The PDK used here is IHP SG13G2 with a modified .lib file: the timing, capacitance and power values were changed, while the .lef, .gds and wire RC files are unchanged. All results below are for the modified .lib, and differ from what the original PDK gives.

--- src/rtl/ctrl_pkg.sv ---
// Shared encodings for the multi-cycle RV64 sequencing controller:
// opcodes, immediate formats, fault codes, FSM states and instruction classes.
package ctrl_pkg;

    localparam logic [6:0] OP_R  = 7'b0110011;
    localparam logic [6:0] OP_I  = 7'b0010011;
    localparam logic [6:0] OP_LD = 7'b0000011;
    localparam logic [6:0] OP_ST = 7'b0100011;
    localparam logic [6:0] OP_B  = 7'b1100011;

    localparam logic [2:0] IMM_I = 3'b000;
    localparam logic [2:0] IMM_S = 3'b001;
    localparam logic [2:0] IMM_B = 3'b010;

    localparam logic [1:0] FAULT_NONE    = 2'b00;
    localparam logic [1:0] FAULT_ILLEGAL = 2'b01;
    localparam logic [1:0] FAULT_TIMEOUT = 2'b10;

    // funct7 that turns the base ALU add into a subtract
    localparam logic [6:0] F7_SUB = 7'b0100000;

    typedef enum logic [2:0] {
        ST_IDLE   = 3'd0,
        ST_FETCH  = 3'd1,
        ST_DECODE = 3'd2,
        ST_EXEC   = 3'd3,
        ST_MEM    = 3'd4,
        ST_WB     = 3'd5,
        ST_HALT   = 3'd6
    } state_e;

    typedef enum logic [2:0] {
        CLS_R  = 3'd0,
        CLS_I  = 3'd1,
        CLS_LD = 3'd2,
        CLS_ST = 3'd3,
        CLS_B  = 3'd4
    } insn_class_e;

endpackage

--- src/rtl/insn_decode.sv ---
// Combinational decode of latched opcode/funct fields into class, ALU controls,
// immediate format and a legal flag. CTRL_EXT_BRANCH_EN enables all branch conditions.
module insn_decode
    import ctrl_pkg::*;
(
    input  logic [6:0] opcode,
    input  logic [2:0] funct3,
    input  logic [6:0] funct7,
    output logic [2:0] insn_class,
    output logic       legal,
    output logic       take_branch,
    output logic [2:0] alu_funct3,
    output logic [6:0] alu_funct7,
    output logic       alu_src_b_sel,
    output logic       is_immediate,
    output logic [2:0] imm_type
);

    always_comb begin
        insn_class    = CLS_R;
        legal         = 1'b1;
        take_branch   = 1'b0;
        alu_funct3    = 3'b000;
        alu_funct7    = 7'b0000000;
        alu_src_b_sel = 1'b0;
        is_immediate  = 1'b0;
        imm_type      = IMM_I;
        case (opcode)
            OP_R: begin
                alu_funct3 = funct3;
                alu_funct7 = funct7;
            end
            OP_I: begin
                insn_class    = CLS_I;
                alu_funct3    = funct3;
                alu_src_b_sel = 1'b1;
                is_immediate  = 1'b1;
            end
            OP_LD: begin
                insn_class    = CLS_LD;
                alu_src_b_sel = 1'b1;
                is_immediate  = 1'b1;
            end
            OP_ST: begin
                insn_class    = CLS_ST;
                alu_src_b_sel = 1'b1;
                is_immediate  = 1'b1;
                imm_type      = IMM_S;
            end
            OP_B: begin
                insn_class = CLS_B;
                alu_funct7 = F7_SUB;
                imm_type   = IMM_B;
`ifdef CTRL_EXT_BRANCH_EN
                alu_funct3  = funct3;
                legal       = (funct3 != 3'b010) && (funct3 != 3'b011);
                take_branch = 1'b1;
`else
                // only beq redirects; other conditions fall through to PC+4
                take_branch = (funct3 == 3'b000);
`endif
            end
            default: legal = 1'b0;
        endcase
    end

endmodule

--- src/rtl/multicycle_ctrl_fsm.sv ---
// Multi-cycle fetch/decode/execute sequencer with illegal-opcode halt, memory timeout
// fault and retired-instruction counter. Branch set selected by CTRL_EXT_BRANCH_EN.
module multicycle_ctrl_fsm
    import ctrl_pkg::*;
#(
    parameter int CNT_W   = 32,
    parameter int TIMEOUT = 255
) (
    input  logic             clk,
    input  logic             rst,
    input  logic             run,
    input  logic [31:0]      instr,
    output logic             imem_req,
    input  logic             imem_ready,
    input  logic             dmem_ready,
    output logic             mem_read,
    output logic             mem_write,
    output logic             ir_write,
    output logic             reg_write,
    output logic             pc_write,
    output logic             branch,
    output logic [2:0]       alu_funct3,
    output logic [6:0]       alu_funct7,
    output logic             alu_src_b_sel,
    output logic             is_immediate,
    output logic [2:0]       imm_type,
    output logic [2:0]       state,
    output logic             halted,
    output logic [1:0]       fault,
    output logic [CNT_W-1:0] instret
);

    localparam int WAIT_W = (TIMEOUT < 2) ? 1 : $clog2(TIMEOUT + 1);
    localparam logic [WAIT_W-1:0] WAIT_LAST = WAIT_W'((TIMEOUT > 0) ? TIMEOUT - 1 : 0);

    state_e            state_reg, state_next;
    logic [WAIT_W-1:0] wait_cnt_reg, wait_cnt_next;
    logic [1:0]        fault_reg, fault_next;
    logic [CNT_W-1:0]  instret_reg;
    logic [6:0]        opcode_reg, funct7_reg;
    logic [2:0]        funct3_reg;

    logic [2:0] dec_class, dec_funct3, dec_imm_type;
    logic [6:0] dec_funct7;
    logic       dec_legal, dec_take, dec_src_b, dec_is_imm;
    logic       timed_out;
    logic       unused_instr_bits;

    assign unused_instr_bits = ^{instr[24:15], instr[11:7]};

    insn_decode u_decode (
        .opcode       (opcode_reg),
        .funct3       (funct3_reg),
        .funct7       (funct7_reg),
        .insn_class   (dec_class),
        .legal        (dec_legal),
        .take_branch  (dec_take),
        .alu_funct3   (dec_funct3),
        .alu_funct7   (dec_funct7),
        .alu_src_b_sel(dec_src_b),
        .is_immediate (dec_is_imm),
        .imm_type     (dec_imm_type)
    );

    // Ready in the expiry cycle still wins because ready is tested first below.
    assign timed_out = (TIMEOUT != 0) && (wait_cnt_reg == WAIT_LAST);

    always_comb begin
        state_next    = state_reg;
        wait_cnt_next = wait_cnt_reg;
        fault_next    = fault_reg;
        imem_req      = 1'b0;
        ir_write      = 1'b0;
        mem_read      = 1'b0;
        mem_write     = 1'b0;
        reg_write     = 1'b0;
        pc_write      = 1'b0;
        branch        = 1'b0;
        alu_funct3    = 3'b000;
        alu_funct7    = 7'b0000000;
        alu_src_b_sel = 1'b0;
        is_immediate  = 1'b0;
        imm_type      = IMM_I;
        if (state_reg == ST_EXEC || state_reg == ST_MEM) begin
            alu_funct3    = dec_funct3;
            alu_funct7    = dec_funct7;
            alu_src_b_sel = dec_src_b;
            is_immediate  = dec_is_imm;
            imm_type      = dec_imm_type;
        end
        case (state_reg)
            ST_IDLE: begin
                if (run) begin
                    state_next    = ST_FETCH;
                    wait_cnt_next = '0;
                end
            end
            ST_FETCH: begin
                imem_req = 1'b1;
                if (imem_ready) begin
                    ir_write   = 1'b1;
                    state_next = ST_DECODE;
                end else if (timed_out) begin
                    state_next = ST_HALT;
                    fault_next = FAULT_TIMEOUT;
                end else begin
                    wait_cnt_next = wait_cnt_reg + 1'b1;
                end
            end
            ST_DECODE: begin
                if (dec_legal) begin
                    state_next = ST_EXEC;
                end else begin
                    state_next = ST_HALT;
                    fault_next = FAULT_ILLEGAL;
                end
            end
            ST_EXEC: begin
                if (dec_class == CLS_B) begin
                    branch   = dec_take;
                    pc_write = 1'b1;
                end else if (dec_class == CLS_LD || dec_class == CLS_ST) begin
                    state_next    = ST_MEM;
                    wait_cnt_next = '0;
                end else begin
                    state_next = ST_WB;
                end
            end
            ST_MEM: begin
                mem_read  = (dec_class == CLS_LD);
                mem_write = (dec_class == CLS_ST);
                if (dmem_ready) begin
                    if (dec_class == CLS_ST) pc_write = 1'b1;
                    else                     state_next = ST_WB;
                end else if (timed_out) begin
                    state_next = ST_HALT;
                    fault_next = FAULT_TIMEOUT;
                end else begin
                    wait_cnt_next = wait_cnt_reg + 1'b1;
                end
            end
            ST_WB: begin
                reg_write = 1'b1;
                pc_write  = 1'b1;
            end
            ST_HALT: ;
            default: state_next = ST_IDLE;
        endcase
        // every retiring cycle decides between the next fetch and idling
        if (pc_write) begin
            state_next    = run ? ST_FETCH : ST_IDLE;
            wait_cnt_next = '0;
        end
    end

    always_ff @(posedge clk) begin
        if (rst) begin
            state_reg    <= ST_IDLE;
            wait_cnt_reg <= '0;
            fault_reg    <= FAULT_NONE;
            instret_reg  <= '0;
            opcode_reg   <= '0;
            funct3_reg   <= '0;
            funct7_reg   <= '0;
        end else begin
            state_reg    <= state_next;
            wait_cnt_reg <= wait_cnt_next;
            fault_reg    <= fault_next;
            if (pc_write) instret_reg <= instret_reg + 1'b1;
            if (ir_write) begin
                opcode_reg <= instr[6:0];
                funct3_reg <= instr[14:12];
                funct7_reg <= instr[31:25];
            end
        end
    end

    assign state   = state_reg;
    assign halted  = (state_reg == ST_HALT);
    assign fault   = fault_reg;
    assign instret = instret_reg;

endmodule
--- config.mk ---
export PLATFORM = ihp-sg13g2
export DESIGN_NAME = multicycle_ctrl_fsm
export DESIGN_NICKNAME = d
export VERILOG_FILES = /design/src/rtl/ctrl_pkg.sv /design/src/rtl/insn_decode.sv /design/src/rtl/multicycle_ctrl_fsm.sv
export SDC_FILE = /design/constraint.sdc
export NUM_CORES = 1
export LEC_CHECK = 0
export ABC_AREA = 1
export ABC_CLOCK_PERIOD_IN_PS = 4390
export BUFFER_PORTS_ARGS = -buffer_cell sg13g2_buf_4
export CAP_MARGIN = 0
export CORE_MARGIN = 18
export CORE_UTILIZATION = 45
export CTS_CLUSTER_DIAMETER = 150
export DETAILED_ROUTE_END_ITERATION = 10
export LIB_FILES = /design/modified/sg13g2_stdcell_typ_1p20V_25C.lib
export PLACE_DENSITY = 0.74
export SETUP_SLACK_MARGIN = 0.5
export SLEW_MARGIN = 15
export SYNTH_ARGS = -nofsm -noshare
export SYNTH_HDL_FRONTEND = slang
export SYNTH_SLANG_ARGS = --single-unit
--- constraint.sdc ---
create_clock -name clk -period 4.39 [get_ports clk]
set_clock_uncertainty 0.2 [all_clocks]
set_input_delay 0.439 -clock clk [delete_from_list [all_inputs] [get_ports clk]]
set_output_delay 0.439 -clock clk [all_outputs]
set_load 0.01 [all_outputs]
--- ihp-sg13g2_excerpts/config.mk ---
# Excerpt of ihp-sg13g2/config.mk
# A value set with ?= is a default, which the design's own settings replace.
export DONT_USE_CELLS += \
sg13g2_lgcp_1 \
sg13g2_sighold \
sg13g2_slgcp_1 \
sg13g2_dfrbp_2
export IO_PLACER_V ?= Metal2
export IO_PLACER_H ?= Metal3
export MIN_ROUTING_LAYER    ?= Metal2
export MAX_ROUTING_LAYER    ?= Metal5
--- ihp-sg13g2_excerpts/tech.lef ---
# Excerpt of ihp-sg13g2/lef/sg13g2_tech.lef
LAYER Metal1
  TYPE ROUTING ;
  DIRECTION HORIZONTAL ;
  PITCH 0.42 ;
  WIDTH 0.16 ;
END Metal1
LAYER Metal2
  TYPE ROUTING ;
  DIRECTION VERTICAL ;
  PITCH 0.48 ;
  WIDTH 0.20 ;
END Metal2
LAYER Metal3
  TYPE ROUTING ;
  DIRECTION HORIZONTAL ;
  PITCH 0.42 ;
  WIDTH 0.20 ;
END Metal3
LAYER Metal4
  TYPE ROUTING ;
  DIRECTION VERTICAL ;
  PITCH 0.48 ;
  WIDTH 0.20 ;
END Metal4
LAYER Metal5
  TYPE ROUTING ;
  DIRECTION HORIZONTAL ;
  PITCH 0.42 ;
  WIDTH 0.20 ;
END Metal5
# Excerpt of ihp-sg13g2/lef/sg13g2_stdcell.lef
SITE CoreSite
  CLASS CORE ;
  SIZE 0.48 BY 3.78 ;
END CoreSite
--- ihp-sg13g2_excerpts/setRC.tcl ---
# Excerpt of ihp-sg13g2/setRC.tcl
# kohm/um and pF/um, for estimates until the routed wires are extracted.
set_layer_rc -layer Metal2 -resistance 2.53519E-03 -capacitance 1.69121E-04
set_layer_rc -layer Metal3 -resistance 1.54329E-03 -capacitance 1.82832E-04
set_layer_rc -layer Metal4 -resistance 6.31424E-04 -capacitance 1.66454E-04
set_layer_rc -layer Metal5 -resistance 6.84051E-04 -capacitance 8.57431E-05
set_wire_rc -signal -resistance 2.07259E-03 -capacitance 1.73072E-04
set_wire_rc -clock -resistance 2.48603E-03 -capacitance 1.44812E-04
--- ihp-sg13g2_excerpts/modified/cells.lib ---
/* modified .lib: these are not the original PDK's values */
/* Excerpt of the modified library that the flow read. It holds, for a selection of cell families,
   the type with the most total area after synthesis of the first run. It also covers part of the
   worst setup path after synthesis of the first run. Delay tables are given for some arcs of that
   path, cut to the rows and columns near its slews and loads. Further tables are examples, with
   their first few index points only. Other cells, attributes and tables are omitted. */
/* /design/modified/sg13g2_stdcell_typ_1p20V_25C.lib (modified) */
library (sg13g2_stdcell_typ_1p20V_25C) {
  delay_model : table_lookup;
  capacitive_load_unit (1,pf);
  leakage_power_unit : "1pW";
  time_unit : "1ns";
  voltage_unit : "1V";
  input_threshold_pct_fall : 50;
  input_threshold_pct_rise : 50;
  nom_voltage : 1.2;
  output_threshold_pct_fall : 50;
  output_threshold_pct_rise : 50;
  slew_lower_threshold_pct_fall : 20;
  slew_lower_threshold_pct_rise : 20;
  slew_upper_threshold_pct_fall : 80;
  slew_upper_threshold_pct_rise : 80;
  power_lut_template (POWER_7x7ds1) {
    variable_1 : input_transition_time;
    variable_2 : total_output_net_capacitance;
  }
  lu_table_template (TIMING_DELAY_7x7ds1) {
    variable_1 : input_net_transition;
    variable_2 : total_output_net_capacitance;
  }
  power_lut_template (passive_POWER_7x1ds1) {
    variable_1 : input_transition_time;
  }
  cell (sg13g2_a21oi_1) {
    area : 9.072;
    cell_leakage_power : 88.1473;
    pin (Y) {
      direction : "output";
      function : "!((A1*A2)+B1)";
      timing () {
        related_pin : "A1";
        timing_sense : negative_unate;
        timing_type : combinational;
        cell_rise (TIMING_DELAY_7x7ds1) {
          index_1 ("0.0186, 0.0966");
          index_2 ("0.001, 0.0234, 0.039");
          values ( \
            "0.0501939, 0.191212, 0.287548", \
            "0.0777331, 0.225943, 0.322732" \
          );
        }
      }
      internal_power () {
        related_pin : "B1";
        rise_power (POWER_7x7ds1) {
          index_1 ("0.0186, 0.0966");
          index_2 ("0.001, 0.0234");
          values ( \
            "0.00171973, 0.00206285", \
            "0.00167415, 0.00187201" \
          );
        }
      }
    }
    pin (A1) {
      direction : "input";
      capacitance : 0.00397837;
    }
    pin (A2) {
      direction : "input";
      capacitance : 0.00402533;
    }
    pin (B1) {
      direction : "input";
      capacitance : 0.00379934;
    }
  }
  cell (sg13g2_and3_1) {
    area : 12.7008;
    cell_leakage_power : 177.461;
    pin (X) {
      direction : "output";
      function : "(A*B*C)";
      timing () {
        related_pin : "A";
        timing_sense : positive_unate;
        timing_type : combinational;
        cell_rise (TIMING_DELAY_7x7ds1) {
          index_1 ("0.0186, 0.0966, 0.174");
          index_2 ("0.001, 0.0234");
          values ( \
            "0.136649, 0.251572", \
            "0.184984, 0.300683", \
            "0.22017, 0.338203" \
          );
        }
      }
    }
    pin (A) {
      direction : "input";
      capacitance : 0.00281465;
    }
    pin (B) {
      direction : "input";
      capacitance : 0.002791;
    }
    pin (C) {
      direction : "input";
      capacitance : 0.00279995;
    }
  }
  cell (sg13g2_buf_1) {
    area : 7.2576;
    cell_leakage_power : 76.1187;
    pin (X) {
      direction : "output";
      function : "A";
    }
    pin (A) {
      direction : "input";
      capacitance : 0.0024671;
    }
  }
  cell (sg13g2_buf_4) {
    area : 14.5152;
    pin (X) {
      direction : "output";
      function : "A";
      timing () {
        related_pin : "A";
        timing_sense : positive_unate;
        timing_type : combinational;
        cell_rise (TIMING_DELAY_7x7ds1) {
          index_1 ("0.0186, 0.0966");
          index_2 ("0.001, 0.0936, 0.156");
          values ( \
            "0.0687368, 0.142078, 0.184779", \
            "0.109185, 0.183673, 0.226153" \
          );
        }
      }
    }
    pin (A) {
      direction : "input";
      capacitance : 0.00403534;
    }
  }
  cell (sg13g2_dfrbpq_1) {
    area : 48.9888;
    cell_leakage_power : 653.46;
    pin (Q) {
      direction : "output";
      function : "IQ";
      timing () {
        related_pin : "CLK";
        timing_sense : non_unate;
        timing_type : rising_edge;
        cell_rise (TIMING_DELAY_7x7ds1) {
          index_1 ("0.0186, 0.0966");
          index_2 ("0.001, 0.0234, 0.039");
          values ( \
            "0.287614, 0.407663, 0.487364", \
            "0.356745, 0.477852, 0.557767" \
          );
        }
      }
    }
    pin (CLK) {
      direction : "input";
      capacitance : 0.00321283;
      internal_power () {
        rise_power (passive_POWER_7x1ds1) {
          index_1 ("0.0186, 0.0966, 0.174");
          values ( \
            "0.0100526, 0.00970106, 0.00972508" \
          );
        }
      }
    }
    pin (D) {
      direction : "input";
      capacitance : 0.00164676;
    }
    pin (RESET_B) {
      direction : "input";
      capacitance : 0.00590053;
    }
    ff (IQ,IQN) {
      clear : "RESET_B'";
      clocked_on : "CLK";
      next_state : "D";
    }
  }
  cell (sg13g2_inv_1) {
    area : 5.4432;
    cell_leakage_power : 52.9227;
    pin (Y) {
      direction : "output";
      function : "!(A)";
      internal_power () {
        related_pin : "A";
        rise_power (POWER_7x7ds1) {
          index_1 ("0.0186, 0.0966");
          index_2 ("0.001, 0.0234, 0.039");
          values ( \
            "0.00168539, 0.00216731, 0.00216068", \
            "0.00168489, 0.00189904, 0.00198414" \
          );
        }
      }
    }
    pin (A) {
      direction : "input";
      capacitance : 0.0030395;
    }
  }
  cell (sg13g2_inv_4) {
    area : 10.8864;
    pin (Y) {
      direction : "output";
      function : "!(A)";
      timing () {
        related_pin : "A";
        timing_sense : negative_unate;
        timing_type : combinational;
        cell_fall (TIMING_DELAY_7x7ds1) {
          index_1 ("0.174, 0.3294");
          index_2 ("0.001, 0.0936, 0.156");
          values ( \
            "0.0638942, 0.242603, 0.314187", \
            "0.0797677, 0.323928, 0.416122" \
          );
        }
      }
    }
    pin (A) {
      direction : "input";
      capacitance : 0.0118944;
    }
  }
  cell (sg13g2_nand2_1) {
    area : 7.2576;
    cell_leakage_power : 120.243;
    pin (Y) {
      direction : "output";
      function : "!(A*B)";
    }
    pin (A) {
      direction : "input";
      capacitance : 0.00271277;
    }
    pin (B) {
      direction : "input";
      capacitance : 0.00279943;
    }
  }
  cell (sg13g2_nand4_1) {
    area : 10.8864;
    pin (Y) {
      direction : "output";
      function : "!(A*B*C*D)";
      timing () {
        related_pin : "A";
        timing_sense : negative_unate;
        timing_type : combinational;
        cell_fall (TIMING_DELAY_7x7ds1) {
          index_1 ("0.0186, 0.0966, 0.174, 0.3294");
          index_2 ("0.001, 0.0234");
          values ( \
            "0.0542851, 0.2244", \
            "0.0791196, 0.256026", \
            "0.0966178, 0.287608", \
            "0.121662, 0.344683" \
          );
        }
      }
    }
    pin (A) {
      direction : "input";
      capacitance : 0.00269877;
    }
    pin (B) {
      direction : "input";
      capacitance : 0.00282972;
    }
    pin (C) {
      direction : "input";
      capacitance : 0.00284733;
    }
    pin (D) {
      direction : "input";
      capacitance : 0.00281938;
    }
  }
  cell (sg13g2_nor2_1) {
    area : 7.2576;
    cell_leakage_power : 95.362;
    pin (Y) {
      direction : "output";
      function : "!(A+B)";
    }
    pin (A) {
      direction : "input";
      capacitance : 0.00285824;
    }
    pin (B) {
      direction : "input";
      capacitance : 0.00274392;
    }
  }
  cell (sg13g2_nor2_2) {
    area : 10.8864;
    pin (Y) {
      direction : "output";
      function : "!(A+B)";
      timing () {
        related_pin : "A";
        timing_sense : negative_unate;
        timing_type : combinational;
        cell_rise (TIMING_DELAY_7x7ds1) {
          index_1 ("0.0186, 0.0966");
          index_2 ("0.001, 0.0234, 0.039");
          values ( \
            "0.0468796, 0.126382, 0.180356", \
            "0.0746464, 0.162909, 0.217831" \
          );
        }
      }
    }
    pin (A) {
      direction : "input";
      capacitance : 0.00545512;
    }
    pin (B) {
      direction : "input";
      capacitance : 0.00526806;
    }
  }
  cell (sg13g2_nor3_2) {
    area : 16.3296;
    pin (Y) {
      direction : "output";
      function : "!(A+B+C)";
      timing () {
        related_pin : "B";
        timing_sense : negative_unate;
        timing_type : combinational;
        cell_rise (TIMING_DELAY_7x7ds1) {
          index_1 ("0.0186, 0.0966, 0.174");
          index_2 ("0.001, 0.0468, 0.078");
          values ( \
            "0.07699, 0.32058, 0.483908", \
            "0.1062, 0.355201, 0.519173", \
            "0.123528, 0.386363, 0.550649" \
          );
        }
      }
    }
    pin (A) {
      direction : "input";
      capacitance : 0.00541411;
    }
    pin (B) {
      direction : "input";
      capacitance : 0.00540669;
    }
    pin (C) {
      direction : "input";
      capacitance : 0.00523754;
    }
  }
  cell (sg13g2_o21ai_1) {
    area : 9.072;
    cell_leakage_power : 87.3816;
    pin (Y) {
      direction : "output";
      function : "!((A1+A2)*B1)";
      timing () {
        related_pin : "A1";
        timing_sense : negative_unate;
        timing_type : combinational;
        cell_rise (TIMING_DELAY_7x7ds1) {
          index_1 ("0.0186, 0.0966");
          index_2 ("0.001, 0.0234, 0.039");
          values ( \
            "0.0755309, 0.252699, 0.374012", \
            "0.107744, 0.289316, 0.410949" \
          );
        }
      }
    }
    pin (A1) {
      direction : "input";
      capacitance : 0.00367499;
    }
    pin (A2) {
      direction : "input";
      capacitance : 0.00364125;
    }
    pin (B1) {
      direction : "input";
      capacitance : 0.0034985;
    }
  }
  cell (sg13g2_tiehi) {
    area : 7.2576;
    cell_leakage_power : 74.9053;
    pin (L_HI) {
      direction : "output";
      function : "1";
    }
  }
  cell (sg13g2_xnor2_1) {
    area : 14.5152;
    cell_leakage_power : 153.866;
    pin (Y) {
      direction : "output";
      function : "!(A^B)";
      timing () {
        related_pin : "A";
        timing_sense : non_unate;
        timing_type : combinational;
        cell_rise (TIMING_DELAY_7x7ds1) {
          index_1 ("0.0186, 0.0966, 0.174");
          index_2 ("0.001, 0.0234");
          values ( \
            "0.0652753, 0.223698", \
            "0.0983254, 0.2623", \
            "0.118857, 0.29564" \
          );
        }
      }
    }
    pin (A) {
      direction : "input";
      capacitance : 0.00742076;
    }
    pin (B) {
      direction : "input";
      capacitance : 0.00671657;
    }
  }
}
# results with the modified .lib
Word level (Yosys, flattened, before mapping) --
Index checks and enable logic that the tools add are counted.
Word-level totals: register bits 62, input port bits 37, output and inout bits 60, logic and storage cells 94
Operators by class: add/sub/neg operators 2, eq/ne operators 25, muxes and demuxes 46, reduce and logical (&&, ||, !) cells 14
Operators with widths (count):
- 8-bit two-way mux | 6
- 3-bit two-way mux | 11
- 32-bit by 1-bit adder with 32-bit output (second input constant) | 1
- 8-bit one-hot mux with 4 select lines | 1
- 3-bit one-hot mux with 6 select lines | 1
- 1-bit two-way mux | 17
- 7-bit by 6-bit equality test with 1-bit output (second input constant) | 2
- 7-bit one-hot mux with 2 select lines | 1
- 3-bit by 2-bit equality test with 1-bit output (second input constant) | 4
- 3-bit equality test (second input constant) | 4
- 3-bit one-hot mux with 4 select lines | 1
- 2-bit != test (second input constant) | 5
- 8-bit by 1-bit adder with 8-bit output (second input constant) | 1
- 8-bit equality test (second input constant) | 1
- 2-bit two-way mux | 4
- 4-bit AND reduction | 2
- 7-bit by 2-bit equality test with 1-bit output (second input constant) | 1
- 7-bit by 5-bit equality test with 1-bit output (second input constant) | 1
- 7-bit equality test (second input constant) | 1
- 7-bit two-way mux | 1
- 3-bit zero test | 2
- 3-bit != test (second input constant) | 2
- 2-bit one-hot mux with 3 select lines | 1
- 6-bit AND reduction | 1
- 11 further kinds | 15

Depth between registers and ports, before layout --
Gate-level depths: netlist of the first run.
word-level depth 8, mapped depth 18, mapped depth without buffers 16

By module --
From an unflattened synthesis of the first run, not the netlist that was laid out.
Unflattened totals: cells, all modules 470, area total of the unflattened synthesis 6303.2 µm²
Modules (own cells, without submodules):
- multicycle_ctrl_fsm | times used 1, cells an instance 429, area an instance 5974.8 µm², sequential area each 3037.3 µm²
- insn_decode | times used 1, cells an instance 41, area an instance 328.4 µm², sequential area each 0.0 µm²

Worst setup path before layout of the first run --
No wires, ideal clock.
kind register to register, from reg state_reg[1] (netlist: state[1]), to reg instret_reg[31] (netlist: instret[31]), setup time 0.223 ns, data arrival time 2.087 ns, required time 3.967 ns, path slack 1.879 ns, cell stages (with the launch flop) 17, path buffers 2, period minus slack after synthesis 2.511 ns, path through dfrbpq_1 inv_4 nor3_2 nand3_1 nand3_1 buf_4 nand4_1 nor2b_2 nand4_1 nor2b_2 nand4_1 buf_4 nor2b_2 nand3_1 nand2_2 inv_2 nor2_2
Between the ends: word-level cells in the longest chain between the ends 2, elaborated cells between the ends (all ways) 4, those cells by class eq/ne: 3; mux: 1
RTL lines:
- start, declared | line multicycle_ctrl_fsm.sv:36 | state_e state_reg, state_next;
- start signal, assigned | line multicycle_ctrl_fsm.sv:166 | state_reg <= state_next;
- 3-bit equality test or 3-bit by 2-bit equality test with 1-bit output (tied branches) | line multicycle_ctrl_fsm.sv:91 | case (state_reg)
- 1-bit one-hot mux with 3 select lines * | line multicycle_ctrl_fsm.sv:91
- net pc_write | line multicycle_ctrl_fsm.sv:20 | output logic pc_write,
- end signal, assigned | line multicycle_ctrl_fsm.sv:169 | if (pc_write) instret_reg <= instret_reg + 1'b1;
- end, declared | line multicycle_ctrl_fsm.sv:39 | logic [CNT_W-1:0] instret_reg;
The timed path passes the listed nets; every way through them passes the cells marked *. A chain may end at the register's enable or synchronous reset.

Worst setup path after layout of the first run --
from reg state_reg[0] (netlist: state[0]), to reg instret_reg[31] (netlist: instret[31])
Between the ends: word-level cells in the longest chain between the ends 2, elaborated cells between the ends (all ways) 4, those cells by class eq/ne: 3; mux: 1
RTL lines (line):
- 3-bit equality test or 3-bit by 2-bit equality test with 1-bit output (tied branches) | multicycle_ctrl_fsm.sv:91
- 1-bit one-hot mux with 3 select lines * | multicycle_ctrl_fsm.sv:91
Mark *: on every way between the ends. The rest lies on a longest branch, timed or not.

Cells and area after synthesis of the first run, for the excerpt's cell types --
Cells by type:
- dfrbpq_1 | count 62, total area 3037.3 µm²
- inv_1 | count 79, total area 430.0 µm²
- a21oi_1 | count 38, total area 344.7 µm²
- o21ai_1 | count 37, total area 335.7 µm²
- nand2_1 | count 43, total area 312.1 µm²
- nor2_1 | count 37, total area 268.5 µm²
- nand4_1 | count 12, total area 130.6 µm²
- and3_1 | count 7, total area 88.9 µm²
- buf_1 | count 10, total area 72.6 µm²
- nor2_2 | count 4, total area 43.5 µm²
- inv_4 | count 3, total area 32.7 µm²
- nor3_2 | count 2, total area 32.7 µm²
- buf_4 | count 2, total area 29.0 µm²
- xnor2_1 | count 1, total area 14.5 µm²
- tiehi | count 1, total area 7.3 µm²
- types not in the excerpt (12) | count 69, total area 656.8 µm²
- total | count 407, total area 5836.9 µm²

Cell delays on the worst setup path before layout of the first run --
No wires, ideal clock.
Launch: kind register to register, clock arrival at the launching flip-flop 0.0000 ns
Arc by arc:
- dfrbpq_1 | pins CLK -> Q, edge in and out rise -> rise, slew at the input 0.0000 ns, fanout 4, load capacitance 0.0304 pF, cell delay 0.4268 ns, output arrival 0.4268 ns
- inv_4 | pins A -> Y, edge in and out rise -> fall, slew at the input 0.2415 ns, fanout 4, load capacitance 0.0134 pF, cell delay 0.0986 ns, output arrival 0.5254 ns
- nor3_2 | pins B -> Y, edge in and out fall -> rise, slew at the input 0.0761 ns, fanout 3, load capacitance 0.0080 pF, cell delay 0.1362 ns, output arrival 0.6617 ns
- nand3_1 | pins B -> Y, edge in and out rise -> fall, slew at the input 0.1175 ns, fanout 2, load capacitance 0.0053 pF, cell delay 0.1064 ns, output arrival 0.7681 ns
- nand3_1 | pins C -> Y, edge in and out fall -> rise, slew at the input 0.0742 ns, fanout 1, load capacitance 0.0042 pF, cell delay 0.0605 ns, output arrival 0.8286 ns
- buf_4 | pins A -> X, edge in and out rise -> rise, slew at the input 0.0472 ns, fanout 7, load capacitance 0.0292 pF, cell delay 0.1060 ns, output arrival 0.9345 ns
- nand4_1 | pins A -> Y, edge in and out rise -> fall, slew at the input 0.0454 ns, fanout 3, load capacitance 0.0126 pF, cell delay 0.1520 ns, output arrival 1.0866 ns
- nor2b_2 | pins A -> Y, edge in and out fall -> rise, slew at the input 0.1729 ns, fanout 2, load capacitance 0.0066 pF, cell delay 0.0984 ns, output arrival 1.1850 ns
- nand4_1 | pins A -> Y, edge in and out rise -> fall, slew at the input 0.0836 ns, fanout 5, load capacitance 0.0179 pF, cell delay 0.2077 ns, output arrival 1.3926 ns
- nor2b_2 | pins A -> Y, edge in and out fall -> rise, slew at the input 0.2233 ns, fanout 4, load capacitance 0.0111 pF, cell delay 0.1283 ns, output arrival 1.5210 ns
- nand4_1 | pins A -> Y, edge in and out rise -> fall, slew at the input 0.1121 ns, fanout 1, load capacitance 0.0039 pF, cell delay 0.1056 ns, output arrival 1.6266 ns
- buf_4 | pins A -> X, edge in and out fall -> fall, slew at the input 0.0911 ns, fanout 6, load capacitance 0.0230 pF, cell delay 0.1093 ns, output arrival 1.7359 ns
- nor2b_2 | pins A -> Y, edge in and out fall -> rise, slew at the input 0.0336 ns, fanout 6, load capacitance 0.0166 pF, cell delay 0.0977 ns, output arrival 1.8336 ns
- nand3_1 | pins A -> Y, edge in and out rise -> fall, slew at the input 0.1041 ns, fanout 2, load capacitance 0.0078 pF, cell delay 0.1108 ns, output arrival 1.9444 ns
- nand2_2 | pins A -> Y, edge in and out fall -> rise, slew at the input 0.0978 ns, fanout 1, load capacitance 0.0061 pF, cell delay 0.0468 ns, output arrival 1.9912 ns
- inv_2 | pins A -> Y, edge in and out rise -> fall, slew at the input 0.0364 ns, fanout 1, load capacitance 0.0055 pF, cell delay 0.0434 ns, output arrival 2.0346 ns
- nor2_2 | pins A -> Y, edge in and out fall -> rise, slew at the input 0.0286 ns, fanout 1, load capacitance 0.0016 pF, cell delay 0.0527 ns, output arrival 2.0873 ns
At the end point: data arrival time 2.0873 ns, required time 3.9667 ns, path slack 1.8794 ns

# results with the modified .lib
==> results of run 1 <==
layer usage:
layer / up-vias / wire length (um) / track usage (%)
Metal3: 49 / 4640 / 11.1
Metal4: 2 / 202 / 0.0618
Metal2: 1222 / 6160 / 17.8
Metal5: - / 3 / 0
Metal1: 1598 / - / -
through the flow:
stage / power, W / utilization, % / hold WS, ns / instances / area, um2
2_1_floorplan: 0.000816 / - / 0.305 / 468 / 6280
3_3_place_gp: 0.000851 / 59.7 / 0.299 / 547 / 7420
3_5_place_dp: 0.000853 / 59.7 / 0.298 / 547 / 7420
4_1_cts: 0.00126 / 63.0 / 0.118 / 566 / 7820
5_1_grt: 0.00130 / 63.0 / 0.114 / 566 / 7820
6_report: 0.00125 / 63.0 / 0.129 / 566 / 7820
worst paths after layout:
path / to / slack [ns] / cells after the start
hold / removal: funct7_reg[6]$_SDFFE_PP0P_ / 0.13 / 3
hold reg to reg: fault[0]$_SDFFE_PP0P_ / 0.31 / 2
setup / recovery: instret[31]$_SDFFE_PP0P_ / 1.27 / 14
setup reg to reg: instret[31]$_SDFFE_PP0P_ / 1.27 / 14
layout make-up:
class	instances	share of cell area (%)
multi-input combinational	245	28.0
tie	63	5.85
sequential	62	38.8
clock buffer	17	5.01
timing repair buffer	91	15.9
inverter	86	6.29
clock inverter	2	0.139
kinds of logic after synthesis:
family	synth area share [%]
simple gates	25.2
compound gates	12.1
other cells	0.249
xor+xnor	0.249
buf+inv	10.2
flops	52.0
report_power, final:
| part | internal [W] | total (W) | switching (W) |
|---|---|---|---|
| registers | 0.000729 | 0.000743 | 0.0000137 |
| logic | 0.0000391 | 0.000104 | 0.0000652 |
| clock network | 0.000229 | 0.000398 | 0.000168 |
critical path, cell delays in order, from the launching register on:
cell,delay [ns]
dfrbpq_1,0.46
inv_4,0.13
nor3_2,0.14
nand3_1,0.15
nand3_1,0.19
nand4_1,0.22
nor2b_2,0.12
nand4_1,0.25
nor2b_2,0.17
nand4_1,0.32
nor2b_2,0.24
nand3_1,0.16
nand2_2,0.06
inv_2,0.05
nor2_2,0.06
Yosys cell counts (2+ instances only):
cell type | instances | share of area, %
nand3_1 | 18 | 2.8
nand2_1 | 43 | 5.3
and3_1 | 7 | 1.5
dfrbpq_1 | 62 | 52
nand2_2 | 5 | 0.93
buf_1 | 10 | 1.2
nor3_1 | 16 | 2.5
inv_4 | 3 | 0.56
nor2_1 | 37 | 4.6
inv_1 | 79 | 7.4
buf_4 | 2 | 0.50
inv_2 | 4 | 0.50
nor3_2 | 2 | 0.56
nor2b_1 | 8 | 1.2
a21oi_1 | 38 | 5.9
nor2_2 | 4 | 0.75
o21ai_1 | 37 | 5.8
nor4_1 | 4 | 0.75
nor2b_2 | 4 | 0.87
nand4_1 | 12 | 2.2
nand2b_1 | 6 | 0.93
==> qor.csv, run 1 <==
stage,metric,value,unit
setup_path,Worst setup SP type,flip-flop,
setup_path,RR Startpoint,state[0]$_SDFFE_PP0P_,
sta,count of final setup violators,0,
clock_tree,TritonCTS clock tree,done,
cells_and_area,Nets,603,
clock_tree,CTS H-tree depth,4,
global_route,number of global-route vias before repair,2930,
synthesis,syn_area_per_cell,14.3,um2
floorplanning,# IOs,97,
floorplanning,core footprint,12400,um2
floorplanning,Die X,150,um
sta,crit path time final,3.12,ns
drt,Pre-antenna DRT Iters,4,
sta,relative slew slack,82.9,%
clock_tree,"Hold-fix buffers, CTS",0,
sta,Fin Setup TNS,0,ns
floorplanning,die area,22500,um2
setup_path,"Data required, critical path",4.30,ns
min_path,Worst Hold Class,input pin to flip-flop,
cells_and_area,share of cells above drive strength 1,21.0,%
floorplanning,Die Ht,150,um
global_route,largest net degree at the start of global routing,17,
drt,DR WL/cell,19.5,um
setup_path,Worst setup EP type,flip-flop,
sta,RSZ-0062 raised after global routing,false,
synthesis,main flop type after synthesis,dfrbpq_1,
job,Max Cap Violations,0,
setup_path,WS Path Type,flip-flop to flip-flop,
clock_tree,Clock Sinks,62,
power,leakage power,393,nW
clock_tree,Clock Latency Late Sink,0.33,ns
setup_path,arrival time at the worst endpoint,3.03,ns
drt,vias,2871,
min_path,Hold Crit Start,instr[31],
placed_design,Final HPWL DP,8960,um
synthesis,Post-Syn Area,5840,um2
drt,DRC viols,0,
sta,"Slew Viols, Final",0,
sta,worst slew pin tran,0.429,ns
cells_and_area,diode count,0,
floorplanning,Rows,29,
drt,Vias/cell,5.07,
global_route,first-pass GRT wire length,17700,um
drt,overall routed net length,11000,um
floorplanning,Tap Cells,0,
cells_and_area,Fillers,680,
global_route,GRT overflow,0,
power,PwrDens,159,nW/um2
placed_design,routability congestion estimate,0.513,
placed_design,port buffer count,80,
synthesis,sequential area share after synthesis,52.0,%
synthesis,Yosys cell types,27,
clock_tree,post-CTS sizing,0,
status,failing checks,max-fanout violations,
cells_and_area,Largest register FFs,32,
drt,Iter 0 DRT Violations,134,
clock_tree,Max Buffers Root-to-Sink,2,
cells_and_area,area occupied by multi-input gates,2190,um2
placed_design,Place WS,1.30,ns
cells_and_area,FF+latch area,3040,um2
clock_tree,Clock Tree Root,buf_4,
drt,Detail Route Antenna Nets,0,
cells_and_area,synthesis-to-layout area growth,34.0,%
clock_tree,Clock transition at path regs,0.03,ns
global_route,initial antenna violation count,0,
cells_and_area,most frequent cells in the layout,"81 x inv_1, 81 x buf_4, 62 x dfrbpq_1, 62 x tiehi, 43 x nand2_1",
setup_path,crit path max fanout,7,
floorplanning,Starting Density,47.0,%
status,status,"complete, but fails checks",
setup_path,crit path launch,state[0]$_SDFFE_PP0P_,
synthesis,Synth Warn #,1,
sta,Fmax achieved,0.320,GHz
clock_tree,"Setup Fix Bufs, Post-CTS",0,
sta,worst setup margin,1.27,ns
synthesis,Gate Count Post-Synth,407,
power,Max VDD drop,2.63,mV
sta,Final Cycle Share,71.2,%
global_route,gr usage total,7.03,%
clock_tree,total CTS buffers,17,
synthesis,Yosys reg bits,62,
sta,Final Hold Viols,0,
sta,max-fanout violation count,1,
Note: power is estimated with default switching activity, not from simulation.
==> inputs of run 2 (changes only) <==
--- a/config.mk
+++ b/config.mk
@@ -6,7 +6,7 @@
 export NUM_CORES = 1
 export LEC_CHECK = 0
 export ABC_AREA = 1
-export ABC_CLOCK_PERIOD_IN_PS = 4390
+export ABC_CLOCK_PERIOD_IN_PS = 2700
 export BUFFER_PORTS_ARGS = -buffer_cell sg13g2_buf_4
 export CAP_MARGIN = 0
 export CORE_MARGIN = 18
@@ -14,7 +14,7 @@
 export CTS_CLUSTER_DIAMETER = 150
 export DETAILED_ROUTE_END_ITERATION = 10
 export LIB_FILES = /design/modified/sg13g2_stdcell_typ_1p20V_25C.lib
-export PLACE_DENSITY = 0.74
+export PLACE_DENSITY = 0.77
 export SETUP_SLACK_MARGIN = 0.5
 export SLEW_MARGIN = 15
 export SYNTH_ARGS = -nofsm -noshare
==> constraint.sdc (replaced) <==
create_clock -name clk -period 2.7 [get_ports clk]
set_clock_uncertainty 0.2 [all_clocks]
set_input_delay 0.27 -clock clk [delete_from_list [all_inputs] [get_ports clk]]
set_output_delay 0.27 -clock clk [all_outputs]
set_load 0.01 [all_outputs]
# results with the modified .lib
==> qor.csv, run 2 (synthesis results as in run 1) <==
stage,metric,value,unit,change
min_path,Hold Crit Start,instr[6],,
setup_path,"Data required, critical path",2.59,ns,-1.71 ns
cells_and_area,most frequent cells in the layout,"104 x buf_1, 82 x buf_4, 69 x inv_1",,
setup_path,"Slowest-stage cell, CP",dfrbpq_2,,
clock_tree,TritonCTS clock tree,done,,
setup_path,arrival time at the worst endpoint,2.52,ns,-0.51 ns
sta,crit path time final,2.63,ns,-0.493 ns
drt,DR WL/cell,21.8,um,+12%
setup_path,Reg2Reg Depth,23,,+9
sta,max-fanout violation count,1,,unchanged
cells_and_area,diode count,0,,unchanged
setup_path,crit-path cells,nand2_2 -> inv_2 -> nand2_2 -> inv_1 -> nand3_1 -> nand3_1 -> nand4_1 -> nor2b_2 -> buf_1 -> buf_1 -> buf_1 -> buf_1 -> buf_1 -> buf_1 -> buf_1 -> buf_1 -> buf_1 -> buf_1 -> buf_1 -> buf_1 -> buf_1 -> o21ai_1 -> nor2_1,,
sta,relative slew slack,89.3,%,+6.4 points
cells_and_area,Fillers,495,,-27%
floorplanning,core footprint,12400,um2,unchanged
drt,vias,3670,,+28%
sta,count of final setup violators,0,,unchanged
global_route,number of global-route vias before repair,3380,,+15%
power,P_sw,0.000460,W,+86%
setup_path,Slowest Stage Delay on Critical Path,0.35,ns,-0.11 ns
drt,overall routed net length,15400,um,+40%
global_route,initial antenna violation count,0,,unchanged
power,PwrDens,228,nW/um2,+43%
placed_design,Final HPWL DP,9340,um,+4.2%
clock_tree,Clock Tree Root,buf_4,,
global_route,first-pass GRT wire length,21600,um,+22%
floorplanning,Die X,150,um,unchanged
floorplanning,Die Ht,150,um,unchanged
clock_tree,Clock Sinks,62,,unchanged
power,Switching Share,21.3,%,+1.4 points
setup_path,WS Path Type,flip-flop to flip-flop,,
setup_path,"CP delay by family, top",buffers and inverters,,
setup_path,R2R Path End,instret[12]$_SDFFE_PP0P_,,
global_route,GRT overflow,0,,unchanged
power,Pint,0.00170,W,+70%
clock_tree,total CTS buffers,17,,unchanged
clock_tree,Clock transition at path regs,0.03,ns,about the same
drt,Iter 0 DRT Violations,237,,+77%
placed_design,Place WS,0.0164,ns,-1.28 ns
power,Max VDD drop,5.75,mV,+120%
cells_and_area,Nets,729,,+21%
setup_path,crit path max fanout,4,,-3
drt,Vias/cell,5.21,,+2.6%
setup_path,Worst setup EP type,flip-flop,,
drt,Metal3 wire len,5730,um,+23%
floorplanning,Tap Cells,0,,unchanged
clock_tree,Clock Latency Late Sink,0.33,ns,about the same
floorplanning,# IOs,97,,unchanged
sta,Final Cycle Share,97.4,%,+26 points
drt,DRC viols,0,,unchanged
setup_path,Crit path depth,23,,+9
status,failing checks,max-fanout violations,,
cells_and_area,share of cells above drive strength 1,31.8,%,+11 points
power,Reg power frac,56.0,%,-3.7 points
sta,Fmax achieved,0.380,GHz,+19%
cells_and_area,synthesis-to-layout area growth,62.4,%,
min_path,WHS Endpoint,opcode_reg[6]$_SDFFE_PP0P_,,
drt,routed wl Metal4,822,um,+310%
sta,worst slew pin tran,0.268,ns,-0.161 ns
floorplanning,die area,22500,um2,unchanged
setup_path,RR Startpoint,opcode_reg[1]$_SDFFE_PP0P_,,
power,Comb pwr share,10.6,%,+2.2 points
drt,Metal2 WL,8830,um,+43%
floorplanning,Rows,29,,unchanged
setup_path,Worst setup SP type,flip-flop,,
status,status,"complete, but fails checks",,
global_route,gr usage total,8.61,%,+1.6 points
power,leakage power,300,nW,-24%
global_route,largest net degree at the start of global routing,17,,unchanged
drt,Pre-antenna DRT Iters,4,,unchanged
clock_tree,Max Buffers Root-to-Sink,2,,unchanged
sta,Fin Setup TNS,0,ns,unchanged
sta,Final Hold Viols,0,,unchanged
min_path,Hold Path Cell Cnt,3,,unchanged
sta,"Slew Viols, Final",0,,unchanged
placed_design,routability congestion estimate,0.520,,+1.2%
cells_and_area,"commonest non-fill, non-tap cell in the layout",buf_1,,
setup_path,cell mode on critical path,buf_1,,
job,Max Cap Violations,0,,unchanged
sta,RSZ-0062 raised after global routing,true,,
min_path,Worst Hold Class,input pin to flip-flop,,
setup_path,flop2flop setup slack,0.07,ns,-1.20 ns
floorplanning,Starting Density,47.0,%,unchanged
power,clock network fraction of total power,33.4,%,+1.5 points
drt,Detail Route Antenna Nets,0,,unchanged
placed_design,port buffer count,80,,unchanged
sta,worst setup margin,0.0692,ns,-1.20 ns
setup_path,worst path bufs/invs,15,,+13
cells_and_area,Largest register FFs,32,,unchanged
clock_tree,CTS H-tree depth,4,,unchanged
run 2: worst max path at each step:
stage / endpoint / startpoint
floorplan: instret[31]$_SDFFE_PP0P_ / state[0]$_SDFFE_PP0P_
global placement: instret[31]$_SDFFE_PP0P_ / state[0]$_SDFFE_PP0P_
detailed placement: instret[31]$_SDFFE_PP0P_ / state[0]$_SDFFE_PP0P_
CTS: instret[31]$_SDFFE_PP0P_ / state[1]$_SDFFE_PP0P_
global route: instret[12]$_SDFFE_PP0P_ / opcode_reg[0]$_SDFFE_PP0P_
finish: instret[12]$_SDFFE_PP0P_ / opcode_reg[1]$_SDFFE_PP0P_
run 2: through the flow:
step	util [%]	cells	power (W)	area (um2)	hold WS [ns]
after floorplan	-	468	0.00133	6310	0.231
after global placement	60.7	559	0.00139	7540	0.277
after detailed placement	60.7	559	0.00139	7540	0.278
after CTS	71.5	672	0.00213	8880	0.000435
after global routing	76.3	705	0.00224	9480	0.0169
final	76.3	705	0.00216	9480	0.0133
run 2: tightest hold or removal path, delay by kind of cell:
family          cells  cell delay (ns)
buf+inv             1             0.06
compound gates      2             0.15
run 2: power groups by stage:
stage,combinational (W),clock (W),sequential (W)
2_1_floorplan,0.000113,0,0.00122
3_3_place_gp,0.000169,0,0.00122
3_5_place_dp,0.000172,0,0.00122
4_1_cts,0.000195,0.000728,0.00121
5_1_grt,0.000253,0.000774,0.00121
6_report,0.000230,0.000721,0.00121
run 2: timing repair:
item | CTS | global route
setup buffers | 64 | 32
resized for setup | 30 | 77
pin swaps | 14 | 21
hold buffers | 17 | 1
hold endpoints to repair | 18 | 1
setup endpoints to repair | 39 | 45
run 2: layout make-up:
class,instances,area [um2],share of cell area [%]
clock buffer,30,486,5.13
clock inverter,2,10.9,0.115
inverter,86,532,5.61
multi-input combinational,245,2440,25.8
sequential,62,3060,32.2
tie,63,457,4.82
timing repair buffer,217,2490,26.3
run 2: layer usage:
layer,vias up,track usage (%),part of all wire (%)
Metal4,0,0.330,5.3
Metal3,147,11.9,37
Metal2,1645,23.6,57
Metal5,-,0,0
Metal1,1878,-,-
==> inputs of run 3 (changes only) <==
--- a/config.mk
+++ b/config.mk
@@ -15,7 +15,6 @@
 export DETAILED_ROUTE_END_ITERATION = 10
 export LIB_FILES = /design/modified/sg13g2_stdcell_typ_1p20V_25C.lib
 export PLACE_DENSITY = 0.77
-export SETUP_SLACK_MARGIN = 0.5
 export SLEW_MARGIN = 15
 export SYNTH_ARGS = -nofsm -noshare
 export SYNTH_HDL_FRONTEND = slang
# results with the modified .lib
==> qor.csv, run 3 (synthesis results as in run 1) <==
stage,metric,value,unit,change
floorplanning,core footprint,12400,um2,unchanged
cells_and_area,most frequent cells in the layout,"81 x buf_4, 77 x inv_1, 62 x tiehi",,
power,total power,0.00206,W,-4.8%
sta,crit path time final,2.53,ns,-0.0995 ns
cells_and_area,"commonest non-fill, non-tap cell in the layout",buf_4,,
setup_path,WS Path Type,flip-flop to flip-flop,,
sta,Final Hold Viols,0,,unchanged
floorplanning,# IOs,97,,unchanged
cells_and_area,synthesis-to-layout area growth,44.1,%,
sta,count of final setup violators,0,,unchanged
sta,Fmax achieved,0.395,GHz,+3.9%
clock_tree,total CTS buffers,17,,unchanged
job,Max Cap Violations,0,,unchanged
placed_design,Final HPWL DP,9410,um,+0.75%
drt,routed wl Metal4,383,um,-53%
placed_design,DP Area,7520,um2,-0.24%
setup_path,Worst setup SP type,flip-flop,,
clock_tree,Clock Latency Late Sink,0.33,ns,about the same
global_route,initial antenna violation count,0,,unchanged
drt,Pre-antenna DRT Iters,4,,unchanged
cells_and_area,diode count,0,,unchanged
sta,"Slew Viols, Final",0,,unchanged
cells_and_area,FF+latch area,3050,um2,-0.30%
floorplanning,Die X,150,um,unchanged
clock_tree,Clock transition at path regs,0.03,ns,about the same
cells_and_area,cell area after layout,8410,um2,-11%
drt,Vias/cell,4.99,,-4.1%
cells_and_area,Nets,655,,-10%
clock_tree,Clock Sinks,62,,unchanged
clock_tree,Clock Tree Root,buf_4,,
drt,Metal3 wire len,4760,um,-17%
sta,RSZ-0062 raised after global routing,true,,
sta,worst slew pin tran,0.324,ns,+0.0560 ns
power,Max VDD drop,4.53,mV,-21%
sta,max-fanout violation count,1,,unchanged
sta,relative slew slack,87.1,%,-2.2 points
clock_tree,TritonCTS clock tree,done,,
placed_design,port buffer count,80,,unchanged
drt,overall routed net length,12000,um,-22%
global_route,first-pass GRT wire length,19000,um,-12%
sta,Final Cycle Share,93.8,%,-3.7 points
cells_and_area,area occupied by multi-input gates,2220,um2,-9.1%
floorplanning,Starting Density,47.0,%,unchanged
drt,Detail Route Antenna Nets,0,,unchanged
status,failing checks,max-fanout violations,,
cells_and_area,Fillers,610,,+23%
cells_and_area,share of cells above drive strength 1,22.0,%,-9.8 points
floorplanning,Tap Cells,0,,unchanged
drt,Iter 0 DRT Violations,138,,-42%
placed_design,routability congestion estimate,0.481,,-7.4%
cells_and_area,Largest register FFs,32,,unchanged
clock_tree,Max Buffers Root-to-Sink,2,,unchanged
global_route,gr usage total,7.54,%,-1.1 points
power,leakage power,359,nW,+20%
global_route,GRT overflow,0,,unchanged
drt,DRC viols,0,,unchanged
drt,DR WL/cell,19.5,um,-11%
global_route,largest net degree at the start of global routing,17,,unchanged
setup_path,"Data required, critical path",2.60,ns,about the same
status,status,"complete, but fails checks",,
min_path,Worst Hold Class,input pin to flip-flop,,
floorplanning,die area,22500,um2,unchanged
clock_tree,CTS H-tree depth,4,,unchanged
drt,vias,3085,,-16%
setup_path,Worst setup EP type,flip-flop,,
power,PwrDens,244,nW/um2,+7.2%
global_route,number of global-route vias before repair,3073,,-9.1%
setup_path,crit path max fanout,5,,+1
setup_path,arrival time at the worst endpoint,2.43,ns,-0.09 ns
drt,Metal2 WL,6890,um,-22%
floorplanning,Rows,29,,unchanged
floorplanning,Die Ht,150,um,unchanged
-- run 3: cell count changes in the layout (fill, tap and decap cells not counted), moves of 5 or more --
cell / previous run / this run
nor3_2: 11 / 3
nand2_2: 24 / 6
inv_1: 69 / 77
nor3_1: 7 / 15
dfrbpq_1: 52 / 57
inv_2: 13 / 8
nor2_1: 19 / 35
buf_8: 24 / 16
dfrbpq_2: 10 / 5
buf_2: 19 / 2
buf_1: 104 / 43
nand2_1: 24 / 42
nor2_2: 22 / 6
-- run 3: repair_timing --
action | in CTS | in global routing
resized for setup | 3 | 14
gates cloned | 0 | 0
hold buffers | 17 | 1
setup endpoints to repair | 4 | 19
setup buffers | 0 | 20
endpoints found under the hold margin | 18 | 1
pin swaps | 0 | 5
-- run 3: worst paths after layout --
check        cells past startpoint                       end                   from  slack, ns
min reg2reg                      2     fault[0]$_SDFFE_PP0P_  fault[0]$_SDFFE_PP0P_       0.33
max reg2reg                     14  instret[28]$_SDFFE_PP0P_  state[0]$_SDFFE_PP0P_       0.17
min                              3     state[0]$_SDFFE_PP0P_                    run       0.01
max                             14  instret[28]$_SDFFE_PP0P_  state[0]$_SDFFE_PP0P_       0.17
-- run 3: final cells by class --
class,count,area share (%)
flip-flops and latches,62,36.2
multi-input cells,245,26.4
repair buffers,143,21.2
inverters,86,5.93
tie cells,63,5.43
clock buffers,17,4.66
clock inverters,2,0.129
-- run 3: metal layers --
layer   global-route usage [%]  part of all wire [%]
Metal2                    20.3                    57
Metal3                    10.9                    40
Metal4                  0.0412                   3.2
Metal5                       0                     0
-- run 3: critical path, stage by stage (launching register included) --
cell      delay [ns]
dfrbpq_2        0.39
nor2_2          0.11
nand2_2         0.09
nor2_2          0.09
nand3_1         0.08
nand3_1         0.11
nand4_1         0.18
nor2b_2         0.11
nand4_1         0.15
nor2b_2         0.14
nand4_1         0.18
buf_1           0.15
nor3_2          0.13
nand2_1         0.10
a21oi_1         0.09
-- run 3: per-stage QoR --
step                      TNS (ns)  hold slack (ns)  worst slack (ns)  utilization (%)  std cells
final                            0           0.0141             0.169             67.8        618
after global routing       -0.0965         0.000285           -0.0268             67.8        618
after CTS                        0         0.000244            0.0365             66.1        597
after detailed placement   -0.0705            0.267           -0.0555             60.6        561
after global placement           0            0.267            0.0783             60.6        561
after floorplan                  0            0.231             0.189                -        468
-- run 3: power breakdown --
group	internal, W	total, W	switching, W
registers	0.00119	0.00121	0.0000214
logic	0.0000843	0.000201	0.000117
clock network	0.000372	0.000646	0.000274
total	0.00164	0.00206	0.000412
